--- config.mk ---
export PLATFORM = asap7
export DESIGN_NAME = dm_bus_arbiter
export DESIGN_NICKNAME = d
export VERILOG_FILES = /design/src/rtl/dm_bus_arbiter.sv
export SDC_FILE = /design/constraint.sdc
export NUM_CORES = 1
export LEC_CHECK = 0
export ABC_AREA = 1
export BUFFER_PORTS_ARGS = -buffer_cell BUFx3_ASAP7_75t_R
export CAP_MARGIN = 10
export CORE_UTILIZATION = 40
export CORNER = WC
export CTS_BUF_LIST = BUFx16f_ASAP7_75t_R
export DETAILED_ROUTE_END_ITERATION = 8
export PLACE_DENSITY = 0.71
export SKIP_CTS_REPAIR_TIMING = 1
export SYNTH_ARGS = -nofsm -noshare
export SYNTH_HDL_FRONTEND = slang
export SYNTH_SLANG_ARGS = --single-unit
--- constraint.sdc ---
# times in ps, capacitances in fF
create_clock -name clk -period 730 [get_ports clk]
set_input_delay 36.5 -clock clk [delete_from_list [all_inputs] [get_ports clk]]
set_output_delay 36.5 -clock clk [all_outputs]
set_load 2 [all_outputs]
--- src/rtl/dm_bus_arbiter.sv ---
// Two-master arbiter for the peripheral data-memory/GPIO bus.
// Each transaction goes IDLE -> BUSY (one strobe cycle) -> ACK (one ack cycle).
module dm_bus_arbiter #(
  parameter bit FIXED_PRIO = 1'b0,
  parameter int DW         = 32
) (
  input  logic          clk,
  input  logic          rst,
  input  logic          m0_req,
  input  logic          m0_we,
  input  logic [DW-1:0] m0_addr,
  input  logic [DW-1:0] m0_wdata,
  input  logic [2:0]    m0_op,
  output logic          m0_ack,
  output logic [DW-1:0] m0_rdata,
  input  logic          m1_req,
  input  logic          m1_we,
  input  logic [DW-1:0] m1_addr,
  input  logic [DW-1:0] m1_wdata,
  input  logic [2:0]    m1_op,
  output logic          m1_ack,
  output logic [DW-1:0] m1_rdata,
  output logic          dm_w,
  output logic          dm_r,
  output logic [DW-1:0] addr,
  output logic [DW-1:0] wdata,
  output logic [2:0]    dm_op,
  input  logic [DW-1:0] rdata,
  output logic          busy,
  output logic          last_grant
);

  typedef enum logic [1:0] {IDLE, BUSY, ACK} state_e;

  state_e        state_q;
  logic          grant_q;
  logic          grant_d;
  logic          last_grant_q;
  logic          m0_ack_q;
  logic          m1_ack_q;
  logic [DW-1:0] m0_rdata_q;
  logic [DW-1:0] m1_rdata_q;

  logic          sel_we;
  logic [DW-1:0] sel_addr;
  logic [DW-1:0] sel_wdata;
  logic [2:0]    sel_op;
  logic          in_busy;

  // A tie goes to m0 under fixed priority, otherwise to whoever did not win last.
  always_comb begin
    grant_d = grant_q;
    if (m0_req && m1_req) begin
      grant_d = FIXED_PRIO ? 1'b0 : ~last_grant_q;
    end else if (m1_req) begin
      grant_d = 1'b1;
    end else if (m0_req) begin
      grant_d = 1'b0;
    end
  end

  always_ff @(posedge clk or posedge rst) begin
    if (rst) begin
      state_q      <= IDLE;
      grant_q      <= 1'b0;
      last_grant_q <= 1'b1;
      m0_ack_q     <= 1'b0;
      m1_ack_q     <= 1'b0;
      m0_rdata_q   <= '0;
      m1_rdata_q   <= '0;
    end else begin
      case (state_q)
        IDLE: begin
          if (m0_req || m1_req) begin
            state_q      <= BUSY;
            grant_q      <= grant_d;
            last_grant_q <= grant_d;
          end
        end
        BUSY: begin
          state_q <= ACK;
          if (grant_q) begin
            m1_ack_q <= 1'b1;
            if (!sel_we) m1_rdata_q <= rdata;
          end else begin
            m0_ack_q <= 1'b1;
            if (!sel_we) m0_rdata_q <= rdata;
          end
        end
        ACK: begin
          state_q  <= IDLE;
          m0_ack_q <= 1'b0;
          m1_ack_q <= 1'b0;
        end
        default: state_q <= IDLE;
      endcase
    end
  end

  // Bus drive is combinational from the held grant so reset kills strobes at once.
  always_comb begin
    sel_we    = grant_q ? m1_we    : m0_we;
    sel_addr  = grant_q ? m1_addr  : m0_addr;
    sel_wdata = grant_q ? m1_wdata : m0_wdata;
    sel_op    = grant_q ? m1_op    : m0_op;
    in_busy   = (state_q == BUSY);
  end

  assign dm_w       = in_busy && sel_we;
  assign dm_r       = in_busy && !sel_we;
  assign addr       = in_busy ? sel_addr  : '0;
  assign wdata      = in_busy ? sel_wdata : '0;
  assign dm_op      = in_busy ? sel_op    : 3'd0;
  assign busy       = (state_q != IDLE);
  assign last_grant = last_grant_q;
  assign m0_ack     = m0_ack_q;
  assign m1_ack     = m1_ack_q;
  assign m0_rdata   = m0_rdata_q;
  assign m1_rdata   = m1_rdata_q;

endmodule

==> metrics.txt, run 1 <==
# TYPE chip_impl_metric gauge
chip_impl_metric{name="floorplan.die_area",unit="sq um"} 254
chip_impl_metric{name="relSlewSlack",unit="%"} 20.4
chip_impl_metric{name="totalNegativeSetupSlack",unit="ps"} 0
chip_impl_metric{name="via_count_of_the_first_global_routing_pass",unit=""} 6419
chip_impl_info{name="synth_top_cells_by_area",value="DFFASRHQNx1_ASAP7_75t_R, AND2x2_ASAP7_75t_R, NAND3x1_ASAP7_75t_R"} 1
chip_impl_metric{name="gp_routability_congestion",unit=""} 0.583
chip_impl_metric{name="detailroute.via_count",unit=""} 6542
chip_impl_info{name="clock-root-buffer",value="BUFx16f_ASAP7_75t_R"} 1
chip_impl_metric{name="floorplan.rows",unit=""} 51
chip_impl_metric{name="first_pass_iters",unit=""} 4
chip_impl_metric{name="core-area",unit="sq um"} 191
chip_impl_metric{name="n_antenna_cell",unit=""} 0
chip_impl_metric{name="post_synth_inst_count",unit=""} 603
chip_impl_metric{name="cts_buffer_count",unit=""} 9
chip_impl_metric{name="vias_per_cell",unit=""} 6.14
chip_impl_metric{name="route.layer.m2.wl",unit="um"} 718
chip_impl_metric{name="fmax",unit="MHz"} 1810
chip_impl_metric{name="slew_violations",unit=""} 0
chip_impl_metric{name="power",unit="uW"} 756
chip_impl_info{name="cts_tree",value="done"} 1
chip_impl_metric{name="timing.clock.skew",unit="ps"} 5.63
chip_impl_metric{name="hold_viol_final",unit=""} 0
chip_impl_metric{name="drt_iter0_markers",unit=""} 126
chip_impl_metric{name="post-place-ws",unit="ps"} 230
chip_impl_metric{name="clk_pin_slew_worst_paths",unit="ps"} 15
chip_impl_metric{name="grt_pass1_wl",unit="um"} 3320
chip_impl_metric{name="cp.required",unit="ps"} 694
chip_impl_metric{name="layout-area-overhead-vs-synth",unit="%"} 43.7
chip_impl_metric{name="fin_crit_sh",unit="%"} 75.5
chip_impl_metric{name="clock_latency",unit="ps"} 67
chip_impl_metric{name="setup_viol_count_final",unit=""} 0
chip_impl_metric{name="initial_utilization",unit="%"} 40.6
chip_impl_metric{name="route.m3.wl",unit="um"} 895
chip_impl_info{name="final_common_cell",value="BUFx3_ASAP7_75t_R"} 1
chip_impl_metric{name="vdd_drop_max",unit="uV"} 1920
chip_impl_metric{name="cellLeakagePower",unit="uW"} 1.33
chip_impl_metric{name="length_of_routed_m4_wiring",unit="um"} 287
chip_impl_info{name="hold_class",value="in -> reg"} 1
chip_impl_metric{name="grt_start_max_net_pins",unit=""} 55
chip_impl_metric{name="hpwlAfterDp",unit="um"} 1760
chip_impl_metric{name="timing.max_cap.violations",unit=""} 0
chip_impl_info{name="cp-end-kind",value="primary output"} 1
chip_impl_metric{name="finalWorstSetupSlack",unit="ps"} 179
chip_impl_metric{name="cts_max_path_bufs",unit=""} 2
chip_impl_metric{name="clock_h_tree_levels",unit=""} 3
chip_impl_metric{name="area_share_of_the_largest_cell_type_after_synthesis",unit="%"} 34.2
chip_impl_metric{name="fin_nets",unit=""} 1131
chip_impl_metric{name="final_cell_count_no_fill",unit=""} 1066
chip_impl_metric{name="min_period",unit="ps"} 551
chip_impl_metric{name="global_routing_usage_summed_across_all_routing_layers",unit="%"} 10.5
chip_impl_metric{name="cp.arrival",unit="ps"} 515
chip_impl_metric{name="ys.warnings.count",unit=""} 1
chip_impl_metric{name="pwr_per_cell_area",unit="nW/um^2"} 6780
chip_impl_info{name="critical_path_class",value="reg -> out"} 1
chip_impl_metric{name="synth_area_per_cell",unit="sq um"} 0.129
chip_impl_metric{name="drcViolationCount",unit=""} 0
chip_impl_metric{name="critical_path.max_fanout",unit=""} 45
chip_impl_metric{name="yosys.cell_types.count",unit=""} 18
chip_impl_metric{name="ys_seq_elements",unit=""} 70
chip_impl_metric{name="post_route_antenna_net_violation_count",unit=""} 0
chip_impl_info{name="unrepaired_setup_endpoints_after_global_routing",value="no"} 1
chip_impl_metric{name="die_width",unit="um"} 15.9
chip_impl_metric{name="tightestPinTransition",unit="ps"} 255
chip_impl_info{name="synth.largest_area_cell",value="DFFASRHQNx1_ASAP7_75t_R"} 1
chip_impl_info{name="crit_path_start_kind",value="flop"} 1
chip_impl_metric{name="detail_route.wirelength",unit="um"} 2200
chip_impl_metric{name="floorplan.io_pins",unit=""} 309
chip_impl_metric{name="layout-drive-gt1-share",unit="%"} 57.0
chip_impl_metric{name="avgRoutedWirePerCell",unit="um"} 2.06
chip_impl_metric{name="gr-total-overflow",unit=""} 0
chip_impl_metric{name="seq_area_frac_synth",unit="%"} 34.2
chip_impl_metric{name="netlist_area",unit="sq um"} 77.7
chip_impl_metric{name="port_buffers",unit=""} 308
chip_impl_metric{name="die-height",unit="um"} 15.9
chip_impl_metric{name="numPlacedInstances",unit=""} 1050
chip_impl_metric{name="cts.sinks",unit=""} 70
chip_impl_info{name="status",value="completed"} 1
chip_impl_info{name="leading_cell_types_in_the_layout_fill_and_taps_excluded",value="BUFx3_ASAP7_75t_R, AND2x2_ASAP7_75t_R, INVx1_ASAP7_75t_R, DFFASRHQNx1_ASAP7_75t_R, TIEHIx1_ASAP7_75t_R"} 1
[final timing paths]
kind                       startpoint            to  slack (ps)  depth (start not counted)
setup / recovery              grant_q      wdata[5]         179                          5
hold / removal              rdata[16]  m1_rdata[16]           7                          3
setup reg to reg              grant_q  m1_rdata[23]         230                          5
hold reg to reg            last_grant    last_grant          86                          1
max in group asynchronous         rst    state_q[0]         522                          3
min in group asynchronous         rst  m0_rdata[14]          25                          2
[area by class of cell]
type | instances | area [sq um]
Inverter | 73 | 3.27
Sequential cell | 70 | 26.5
Clock buffer | 9 | 2.89
Fill cell | 1087 | 79.5
Multi-Input combinational cell | 411 | 43.9
Clock inverter | 7 | 0.510
Timing Repair Buffer | 324 | 28.4
Tap cell | 102 | 2.97
Tie cell | 70 | 3.06
[routing by layer]
metal	track usage [%]	vias up	share of wire [%]
M6	0	2	0
M4	6.71	233	13
M3	18.3	474	41
M1	-	2537	-
M2	20.6	3292	33
M5	6.78	4	13
M7	0	-	0
[synthesized netlist by cell type (all sizes together)]
library cell,instances
AND2,135
OA21,68
TIEHI,1
DFFASRHQN,70
OAI22,3
NOR2,6
NAND2,68
NAND3,65
OAI21,64
AOI21,1
INV,73
AND3,1
BUF,48
[state kept, by name (all words and copies together) (netlist names)]
name / count
grant_q: 1
last_grant: 1
m0_ack: 1
m0_rdata: 32
m1_ack: 1
m1_rdata: 32
state_q: 2
[through the flow]
stage | cell area [sq um] | hold WS, ps | utilization [%]
final | 112 | 7.03 | 58.4
after global routing | 112 | 4.37 | 58.4
after CTS | 112 | 5.55 | 58.4
after detailed placement | 108 | 77.8 | 56.6
after global placement | 108 | 76.9 | 56.6
after floorplan | 80.7 | 46.9 | -
[power breakdown]
group	internal [uW]	switching (uW)
Combinational	220	265
Sequential	145	15.5
Clock	68.8	40.7
Total	434	321
[worst max-delay path, stage by stage (launching register included)]
cell and delay [ps]:
DFFASRHQNx1_ASAP7_75t_R 128, INVx3_ASAP7_75t_R 94, BUFx2_ASAP7_75t_R 107, AND2x2_ASAP7_75t_R 53
OA21x2_ASAP7_75t_R 31, BUFx3_ASAP7_75t_R 29
[kinds of logic after synthesis]
logic type | synth area share (%)
AOI/OAI and AO/OA | 19.3
buffers and inverters | 9.20
other | 0.0563
and+or+nand+nor | 37.3
DFF | 34.2
Note: power is estimated with default switching activity, not from simulation.
==> run 2, diff against run 1 <==
--- a/config.mk
+++ b/config.mk
@@ -12,7 +12,7 @@
 export CORNER = WC
 export CTS_BUF_LIST = BUFx16f_ASAP7_75t_R
 export DETAILED_ROUTE_END_ITERATION = 8
-export PLACE_DENSITY = 0.71
+export PLACE_DENSITY = 0.74
 export SKIP_CTS_REPAIR_TIMING = 1
 export SYNTH_ARGS = -nofsm -noshare
 export SYNTH_HDL_FRONTEND = slang
==> constraint.sdc (replaced) <==
# times in ps, capacitances in fF
create_clock -name clk -period 486 [get_ports clk]
set_input_delay 24.3 -clock clk [delete_from_list [all_inputs] [get_ports clk]]
set_output_delay 24.3 -clock clk [all_outputs]
set_load 2 [all_outputs]
==> run 2 against run 1 <==
  * The flow now finishes with violations (negative hold slack)
  * Power increased by 51%
  * Combinational power grew 53%
  * Sequential share of layout area decreased by 0.67 points
  * Count of clock-buffer cells in the layout did not move
==> metrics.txt, run 2 (same netlist as run 1, synthesis figures left out) <==
# TYPE chip_impl_metric gauge
chip_impl_metric{name="internal_power",unit="uW"} 662
chip_impl_metric{name="setup_viol_count_final",unit=""} 0
chip_impl_metric{name="route.layer.m2.wl",unit="um"} 716
chip_impl_metric{name="detail_route.wirelength",unit="um"} 2230
chip_impl_metric{name="power.share.combinational",unit="%"} 65.1
chip_impl_metric{name="clock_latency",unit="ps"} 64
chip_impl_metric{name="buffers_inverters_on_critical_path",unit=""} 3
chip_impl_metric{name="die_width",unit="um"} 15.9
chip_impl_metric{name="fin_nets",unit=""} 1168
chip_impl_info{name="status",value="finished, violations left"} 1
chip_impl_info{name="crit_path_cell_trace",value="INVx1 -> NOR2x2 -> BUFx6f -> OA21x2 -> BUFx3"} 1
chip_impl_metric{name="final_cell_count_no_fill",unit=""} 1103
chip_impl_info{name="cp-end-kind",value="primary output"} 1
chip_impl_metric{name="vias_per_cell",unit=""} 6.09
chip_impl_metric{name="numPlacedInstances",unit=""} 1054
chip_impl_info{name="slowest_stage",value="DFFASRHQNx1_ASAP7_75t_R"} 1
chip_impl_info{name="final_common_cell",value="BUFx3_ASAP7_75t_R"} 1
chip_impl_metric{name="power.clock.fraction",unit="%"} 14.0
chip_impl_info{name="clock-root-buffer",value="BUFx16f_ASAP7_75t_R"} 1
chip_impl_metric{name="global_routing_usage_summed_across_all_routing_layers",unit="%"} 10.5
chip_impl_metric{name="die-height",unit="um"} 15.9
chip_impl_metric{name="cts_max_path_bufs",unit=""} 2
chip_impl_info{name="leading_cell_types_in_the_layout_fill_and_taps_excluded",value="BUFx3_ASAP7_75t_R, AND2x2_ASAP7_75t_R, INVx1_ASAP7_75t_R"} 1
chip_impl_metric{name="slew_violations",unit=""} 0
chip_impl_metric{name="floorplan.die_area",unit="sq um"} 254
chip_impl_metric{name="length_of_routed_m4_wiring",unit="um"} 295
chip_impl_metric{name="timing.hold.ws",unit="ps"} -1.72
chip_impl_metric{name="cp.arrival",unit="ps"} 438
chip_impl_metric{name="totalNegativeSetupSlack",unit="ps"} 0
chip_impl_info{name="cts_tree",value="done"} 1
chip_impl_metric{name="fmax",unit="MHz"} 2160
chip_impl_metric{name="layout-drive-gt1-share",unit="%"} 58.3
chip_impl_metric{name="post_route_antenna_net_violation_count",unit=""} 0
chip_impl_metric{name="drcViolationCount",unit=""} 0
chip_impl_metric{name="timing.clock.skew",unit="ps"} 3.88
chip_impl_metric{name="stdcell_area",unit="sq um"} 115
chip_impl_metric{name="floorplan.rows",unit=""} 51
chip_impl_metric{name="pwr_per_cell_area",unit="nW/um^2"} 9980
chip_impl_metric{name="timing.max_cap.violations",unit=""} 0
chip_impl_info{name="critical_path_class",value="reg -> out"} 1
chip_impl_metric{name="cp.required",unit="ps"} 462
chip_impl_info{name="hold_class",value="in -> async"} 1
chip_impl_metric{name="n_antenna_cell",unit=""} 0
chip_impl_metric{name="num-fill-cells",unit=""} 1014
chip_impl_metric{name="grt_pass1_wl",unit="um"} 3290
chip_impl_metric{name="vdd_drop_max",unit="uV"} 3110
chip_impl_metric{name="port_buffers",unit=""} 308
chip_impl_info{name="crit_family",value="buffers and inverters"} 1
chip_impl_metric{name="swShare",unit="%"} 42.1
chip_impl_metric{name="core-area",unit="sq um"} 191
chip_impl_info{name="unrepaired_setup_endpoints_after_global_routing",value="no"} 1
chip_impl_metric{name="multi_input_area",unit="sq um"} 43.9
chip_impl_metric{name="cts.sinks",unit=""} 70
chip_impl_metric{name="cts_buffer_count",unit=""} 9
chip_impl_metric{name="total_switching_power",unit="uW"} 482
chip_impl_metric{name="cellLeakagePower",unit="uW"} 1.38
chip_impl_metric{name="min_period",unit="ps"} 462
chip_impl_metric{name="power",unit="uW"} 1150
chip_impl_metric{name="critical_path.max_fanout",unit=""} 74
chip_impl_metric{name="first_pass_iters",unit=""} 4
chip_impl_info{name="topRoutingLayerUsed",value="M5"} 1
chip_impl_metric{name="gp_routability_congestion",unit=""} 0.583
chip_impl_metric{name="detailroute.via_count",unit=""} 6714
chip_impl_metric{name="gr-total-overflow",unit=""} 0
chip_impl_metric{name="hold_viol_final",unit=""} 1
chip_impl_metric{name="placedInstanceArea",unit="sq um"} 109
chip_impl_metric{name="tightestPinTransition",unit="ps"} 205
chip_impl_metric{name="route.m3.wl",unit="um"} 935
chip_impl_metric{name="relSlewSlack",unit="%"} 36.0
chip_impl_metric{name="drt_iter0_markers",unit=""} 187
chip_impl_metric{name="floorplan.io_pins",unit=""} 309
chip_impl_metric{name="fin_crit_sh",unit="%"} 95.1
chip_impl_metric{name="avgRoutedWirePerCell",unit="um"} 2.02
chip_impl_metric{name="crit_path_max_incr_delay",unit="ps"} 115
chip_impl_metric{name="hpwlAfterDp",unit="um"} 1750
chip_impl_metric{name="layout-area-overhead-vs-synth",unit="%"} 47.8
chip_impl_metric{name="initial_utilization",unit="%"} 40.6
chip_impl_metric{name="via_count_of_the_first_global_routing_pass",unit=""} 6402
chip_impl_info{name="crit_path_start_kind",value="flop"} 1
chip_impl_metric{name="grt_start_max_net_pins",unit=""} 75
chip_impl_metric{name="clock_h_tree_levels",unit=""} 3
chip_impl_metric{name="regArea",unit="sq um"} 26.5
chip_impl_info{name="failed_checks",value="negative hold slack"} 1
chip_impl_metric{name="clk_pin_slew_worst_paths",unit="ps"} 15
chip_impl_metric{name="power_frac_seq",unit="%"} 20.9
-- run 2: changes by cell type in the layout (fill, tap and decap cells not counted) --
cell,delta
INVx2_ASAP7_75t_R,-1
INVx1_ASAP7_75t_R,+2
INVx3_ASAP7_75t_R,+1
BUFx6f_ASAP7_75t_R,+8
BUFx2_ASAP7_75t_R,+27
BUFx3_ASAP7_75t_R,+1
BUFx4_ASAP7_75t_R,+1
INVx5_ASAP7_75t_R,-1
INVx4_ASAP7_75t_R,-1
-- run 2: worst register-to-register path, stage delays in order (launching register included) --
cell and delay [ps]:
DFFASRHQNx1_ASAP7_75t_R 115, INVx1_ASAP7_75t_R 39, NOR2x2_ASAP7_75t_R 25, BUFx6f_ASAP7_75t_R 51, BUFx3_ASAP7_75t_R 87, NAND3x1_ASAP7_75t_R 33, NAND2x1_ASAP7_75t_R 21
-- run 2: power groups by stage --
stage | clock (uW) | combinational (uW) | sequential, uW
6_report | 160 | 746 | 239
3_3_place_gp | 0 | 742 | 242
2_1_floorplan | 0 | 525 | 239
4_1_cts | 162 | 745 | 241
3_5_place_dp | 0 | 743 | 243
5_1_grt | 168 | 785 | 242
-- run 2: cell type report --
cell class | instances | area share [%]
Clock buffer | 9 | 2.51
Sequential cell | 70 | 23.1
Inverter | 73 | 2.85
Tie cell | 70 | 2.67
Clock inverter | 7 | 0.368
Timing Repair Buffer | 361 | 27.6
Multi-Input combinational cell | 411 | 38.3
Tap cell | 102 | 2.59
-- run 2: path summary, 6_finish.rpt --
check / start / endpoint / slack (ps) / cells after the start
worst max-delay path: state_q[1] / addr[14] / 24 / 5
worst min-delay path: rst / m1_rdata[15] / -2 / 2
worst max register to register: state_q[1] / m0_rdata[11] / 81 / 6
worst min register to register: m1_ack / m1_ack / 84 / 1
max in group asynchronous: rst / m1_rdata[1] / 350 / 3
min in group clk: m0_req / state_q[0] / 2 / 3
-- run 2: metrics by stage --
step	worst slack, ps	utilization (%)	hold WS, ps
detailed placement	75.6	57.0	65.2
CTS	3.02	58.8	-6.34
finish	23.8	60.1	-1.72
global placement	74.6	57.0	64.4
floorplan	33.5	-	34.7
global route	3.61	60.1	2.03
-- run 2: per-layer routing --
layer | vias up | track usage [%]
M1 | 2611 | -
M2 | 3363 | 21.5
M3 | 503 | 18.1
M4 | 237 | 6.36
M5 | 0 | 6.45
M6 | 0 | 0
M7 | - | 0
==> run 3, diff against run 2 <==
--- a/config.mk
+++ b/config.mk
@@ -13,7 +13,7 @@
 export CTS_BUF_LIST = BUFx16f_ASAP7_75t_R
 export DETAILED_ROUTE_END_ITERATION = 8
 export PLACE_DENSITY = 0.74
-export SKIP_CTS_REPAIR_TIMING = 1
+export REMOVE_ABC_BUFFERS = 1
 export SYNTH_ARGS = -nofsm -noshare
 export SYNTH_HDL_FRONTEND = slang
 export SYNTH_SLANG_ARGS = --single-unit
==> constraint.sdc (replaced) <==
# times in ps, capacitances in fF
create_clock -name clk -period 486 [get_ports clk]
set_input_delay 24.3 -clock clk [delete_from_list [all_inputs] [get_ports clk]]
set_output_delay 24.3 -clock clk [all_outputs]
set_load 5 [all_outputs]
==> run 3 against run 2 <==
  * The run now ends clean
  * Sequential power hardly changed
  * Count of clock-buffer cells in the layout stayed put
  * Worst setup slack gained 0.89 ps
  * Die area is the same
  * Sequential share of layout area about the same
  * Critical path type unchanged
  * Largest power group unchanged
==> metrics.txt, run 3 (same netlist as run 1, synthesis figures left out) <==
# TYPE chip_impl_metric gauge
chip_impl_metric{name="detail_route.wirelength",unit="um"} 2190
chip_impl_metric{name="port_buffers",unit=""} 308
chip_impl_metric{name="avgRoutedWirePerCell",unit="um"} 1.99
chip_impl_info{name="final_common_cell",value="BUFx3_ASAP7_75t_R"} 1
chip_impl_metric{name="clk_pin_slew_worst_paths",unit="ps"} 15
chip_impl_metric{name="crit_path_max_incr_delay",unit="ps"} 115
chip_impl_metric{name="cellLeakagePower",unit="uW"} 1.39
chip_impl_metric{name="via_count_of_the_first_global_routing_pass",unit=""} 6588
chip_impl_info{name="crit_path_start_kind",value="flop"} 1
chip_impl_metric{name="pwr_per_cell_area",unit="nW/um^2"} 11100
chip_impl_metric{name="gr-total-overflow",unit=""} 0
chip_impl_metric{name="grt_pass1_wl",unit="um"} 3350
chip_impl_metric{name="grt_start_max_net_pins",unit=""} 70
chip_impl_info{name="clock-root-buffer",value="BUFx16f_ASAP7_75t_R"} 1
chip_impl_metric{name="vdd_drop_max",unit="uV"} 4710
chip_impl_metric{name="n_antenna_cell",unit=""} 0
chip_impl_metric{name="buffers_inverters_on_critical_path",unit=""} 3
chip_impl_metric{name="gp_routability_congestion",unit=""} 0.622
chip_impl_metric{name="cp.arrival",unit="ps"} 437
chip_impl_metric{name="layout-drive-gt1-share",unit="%"} 58.4
chip_impl_info{name="critical_path_class",value="reg -> out"} 1
chip_impl_metric{name="numPlacedInstances",unit=""} 1054
chip_impl_metric{name="fin_nets",unit=""} 1170
chip_impl_metric{name="relSlewSlack",unit="%"} 40.5
chip_impl_metric{name="floorplan.rows",unit=""} 51
chip_impl_metric{name="route.m3.wl",unit="um"} 983
chip_impl_metric{name="die-height",unit="um"} 15.9
chip_impl_info{name="leading_cell_types_in_the_layout_fill_and_taps_excluded",value="BUFx3_ASAP7_75t_R, AND2x2_ASAP7_75t_R, INVx1_ASAP7_75t_R"} 1
chip_impl_info{name="unrepaired_setup_endpoints_after_global_routing",value="no"} 1
chip_impl_metric{name="global_routing_usage_summed_across_all_routing_layers",unit="%"} 10.5
chip_impl_metric{name="min_period",unit="ps"} 461
chip_impl_metric{name="drt_iter0_markers",unit=""} 161
chip_impl_metric{name="slew_violations",unit=""} 0
chip_impl_info{name="crit_path_cell_trace",value="INVx1 -> NOR2x2 -> BUFx6f -> OA21x2 -> BUFx3"} 1
chip_impl_metric{name="multi_input_area",unit="sq um"} 43.9
chip_impl_metric{name="timing.clock.skew",unit="ps"} 5.31
chip_impl_metric{name="drcViolationCount",unit=""} 0
chip_impl_metric{name="cts.sinks",unit=""} 70
chip_impl_metric{name="cp.required",unit="ps"} 462
chip_impl_metric{name="clock_latency",unit="ps"} 66
chip_impl_metric{name="die_width",unit="um"} 15.9
chip_impl_info{name="cts_tree",value="done"} 1
chip_impl_metric{name="vias_per_cell",unit=""} 6.09
chip_impl_metric{name="setup_viol_count_final",unit=""} 0
chip_impl_metric{name="stdcell_area",unit="sq um"} 115
chip_impl_metric{name="critical_path.max_fanout",unit=""} 54
chip_impl_metric{name="fin_crit_sh",unit="%"} 94.9
chip_impl_metric{name="tightestPinTransition",unit="ps"} 190
chip_impl_metric{name="cts_buffer_count",unit=""} 9
chip_impl_metric{name="num-fill-cells",unit=""} 1062
chip_impl_metric{name="hpwlAfterDp",unit="um"} 1750
chip_impl_metric{name="cts_max_path_bufs",unit=""} 2
chip_impl_metric{name="route.layer.m2.wl",unit="um"} 698
chip_impl_metric{name="length_of_routed_m4_wiring",unit="um"} 402
chip_impl_metric{name="placedInstanceArea",unit="sq um"} 109
chip_impl_metric{name="final_cell_count_no_fill",unit=""} 1104
chip_impl_metric{name="fmax",unit="MHz"} 2170
chip_impl_info{name="status",value="completed"} 1
chip_impl_metric{name="regArea",unit="sq um"} 26.5
chip_impl_info{name="slowest_stage",value="DFFASRHQNx1_ASAP7_75t_R"} 1
chip_impl_metric{name="core-area",unit="sq um"} 191
chip_impl_metric{name="layout-area-overhead-vs-synth",unit="%"} 48.1
chip_impl_metric{name="floorplan.io_pins",unit=""} 309
chip_impl_metric{name="post_route_antenna_net_violation_count",unit=""} 0
chip_impl_info{name="hold_class",value="in -> async"} 1
chip_impl_metric{name="floorplan.die_area",unit="sq um"} 254
chip_impl_metric{name="timing.max_cap.violations",unit=""} 0
chip_impl_info{name="crit_family",value="buffers and inverters"} 1
chip_impl_metric{name="clock_h_tree_levels",unit=""} 3
chip_impl_metric{name="detailroute.via_count",unit=""} 6723
chip_impl_info{name="cp-end-kind",value="primary output"} 1
chip_impl_metric{name="initial_utilization",unit="%"} 40.6
chip_impl_metric{name="first_pass_iters",unit=""} 4
chip_impl_metric{name="hold_viol_final",unit=""} 0
==> run 3: cell types whose count changed in the layout (fill, tap and decap cells not counted), sizes merged <==
cell,before,now
BUF,370,372
INV,80,79
==> run 3: path summary, 6_finish.rpt <==
path / start / end / slack (ps) / depth (start not counted)
worst min-delay path: rst / m1_rdata[31] / 6 / 2
worst max-delay path: state_q[1] / addr[26] / 25 / 5
max in group asynchronous: rst / m1_rdata[16] / 343 / 3
worst max register to register: state_q[0] / m0_rdata[24] / 77 / 5
min in group clk: rdata[6] / m1_rdata[6] / 21 / 4
worst min register to register: m1_ack / m1_ack / 86 / 1
==> run 3: metal layers <==
metal	global-route usage (%)	part of all wire, %
M3	19.8	45
M7	0	0
M6	0	0
M5	3.15	5.0
M2	20.2	32
M4	8.82	18
==> run 3: cell type report <==
class / count / share of cell area (%)
inverter: 73 / 2.84
clock buffer: 9 / 2.51
timing repair buffer: 363 / 27.8
multi-input combinational: 411 / 38.2
sequential: 70 / 23.1
tie: 70 / 2.66
tap: 102 / 2.59
clock inverter: 6 / 0.342
==> run 3: report_power, final <==
part | total (uW) | switching, uW | internal (uW)
clock network | 161 | 58.7 | 102
registers | 239 | 21.4 | 217
logic | 877 | 529 | 346
==> run 3: worst reg2reg max path, delay by kind of cell (launching register included) <==
kind,cells,stage delay (ps)
simple gates,2,96
buf+inv,2,127
compound gates,1,35
flops,1,115
==> run 3: stage by stage <==
stage	worst slack (ps)	hold slack [ps]	power [uW]	setup TNS (ps)	util, %
final	24.7	6.42	1280	0	60.2
after global placement	87.6	63.8	1110	0	57.1
after detailed placement	81.1	65.1	1120	0	57.1
after global routing	3.56	8.60	1320	0	60.2
after floorplan	-456	35.5	882	-42383	-
after CTS	16.2	0.308	1280	0	60.0
==> run 3: what timing repair did <==
action	in CTS	in global routing
gates resized for setup	0	1
hold buffers	33	1
setup endpoints to repair	0	35
setup buffers	0	1
endpoints found under the hold margin	58	1
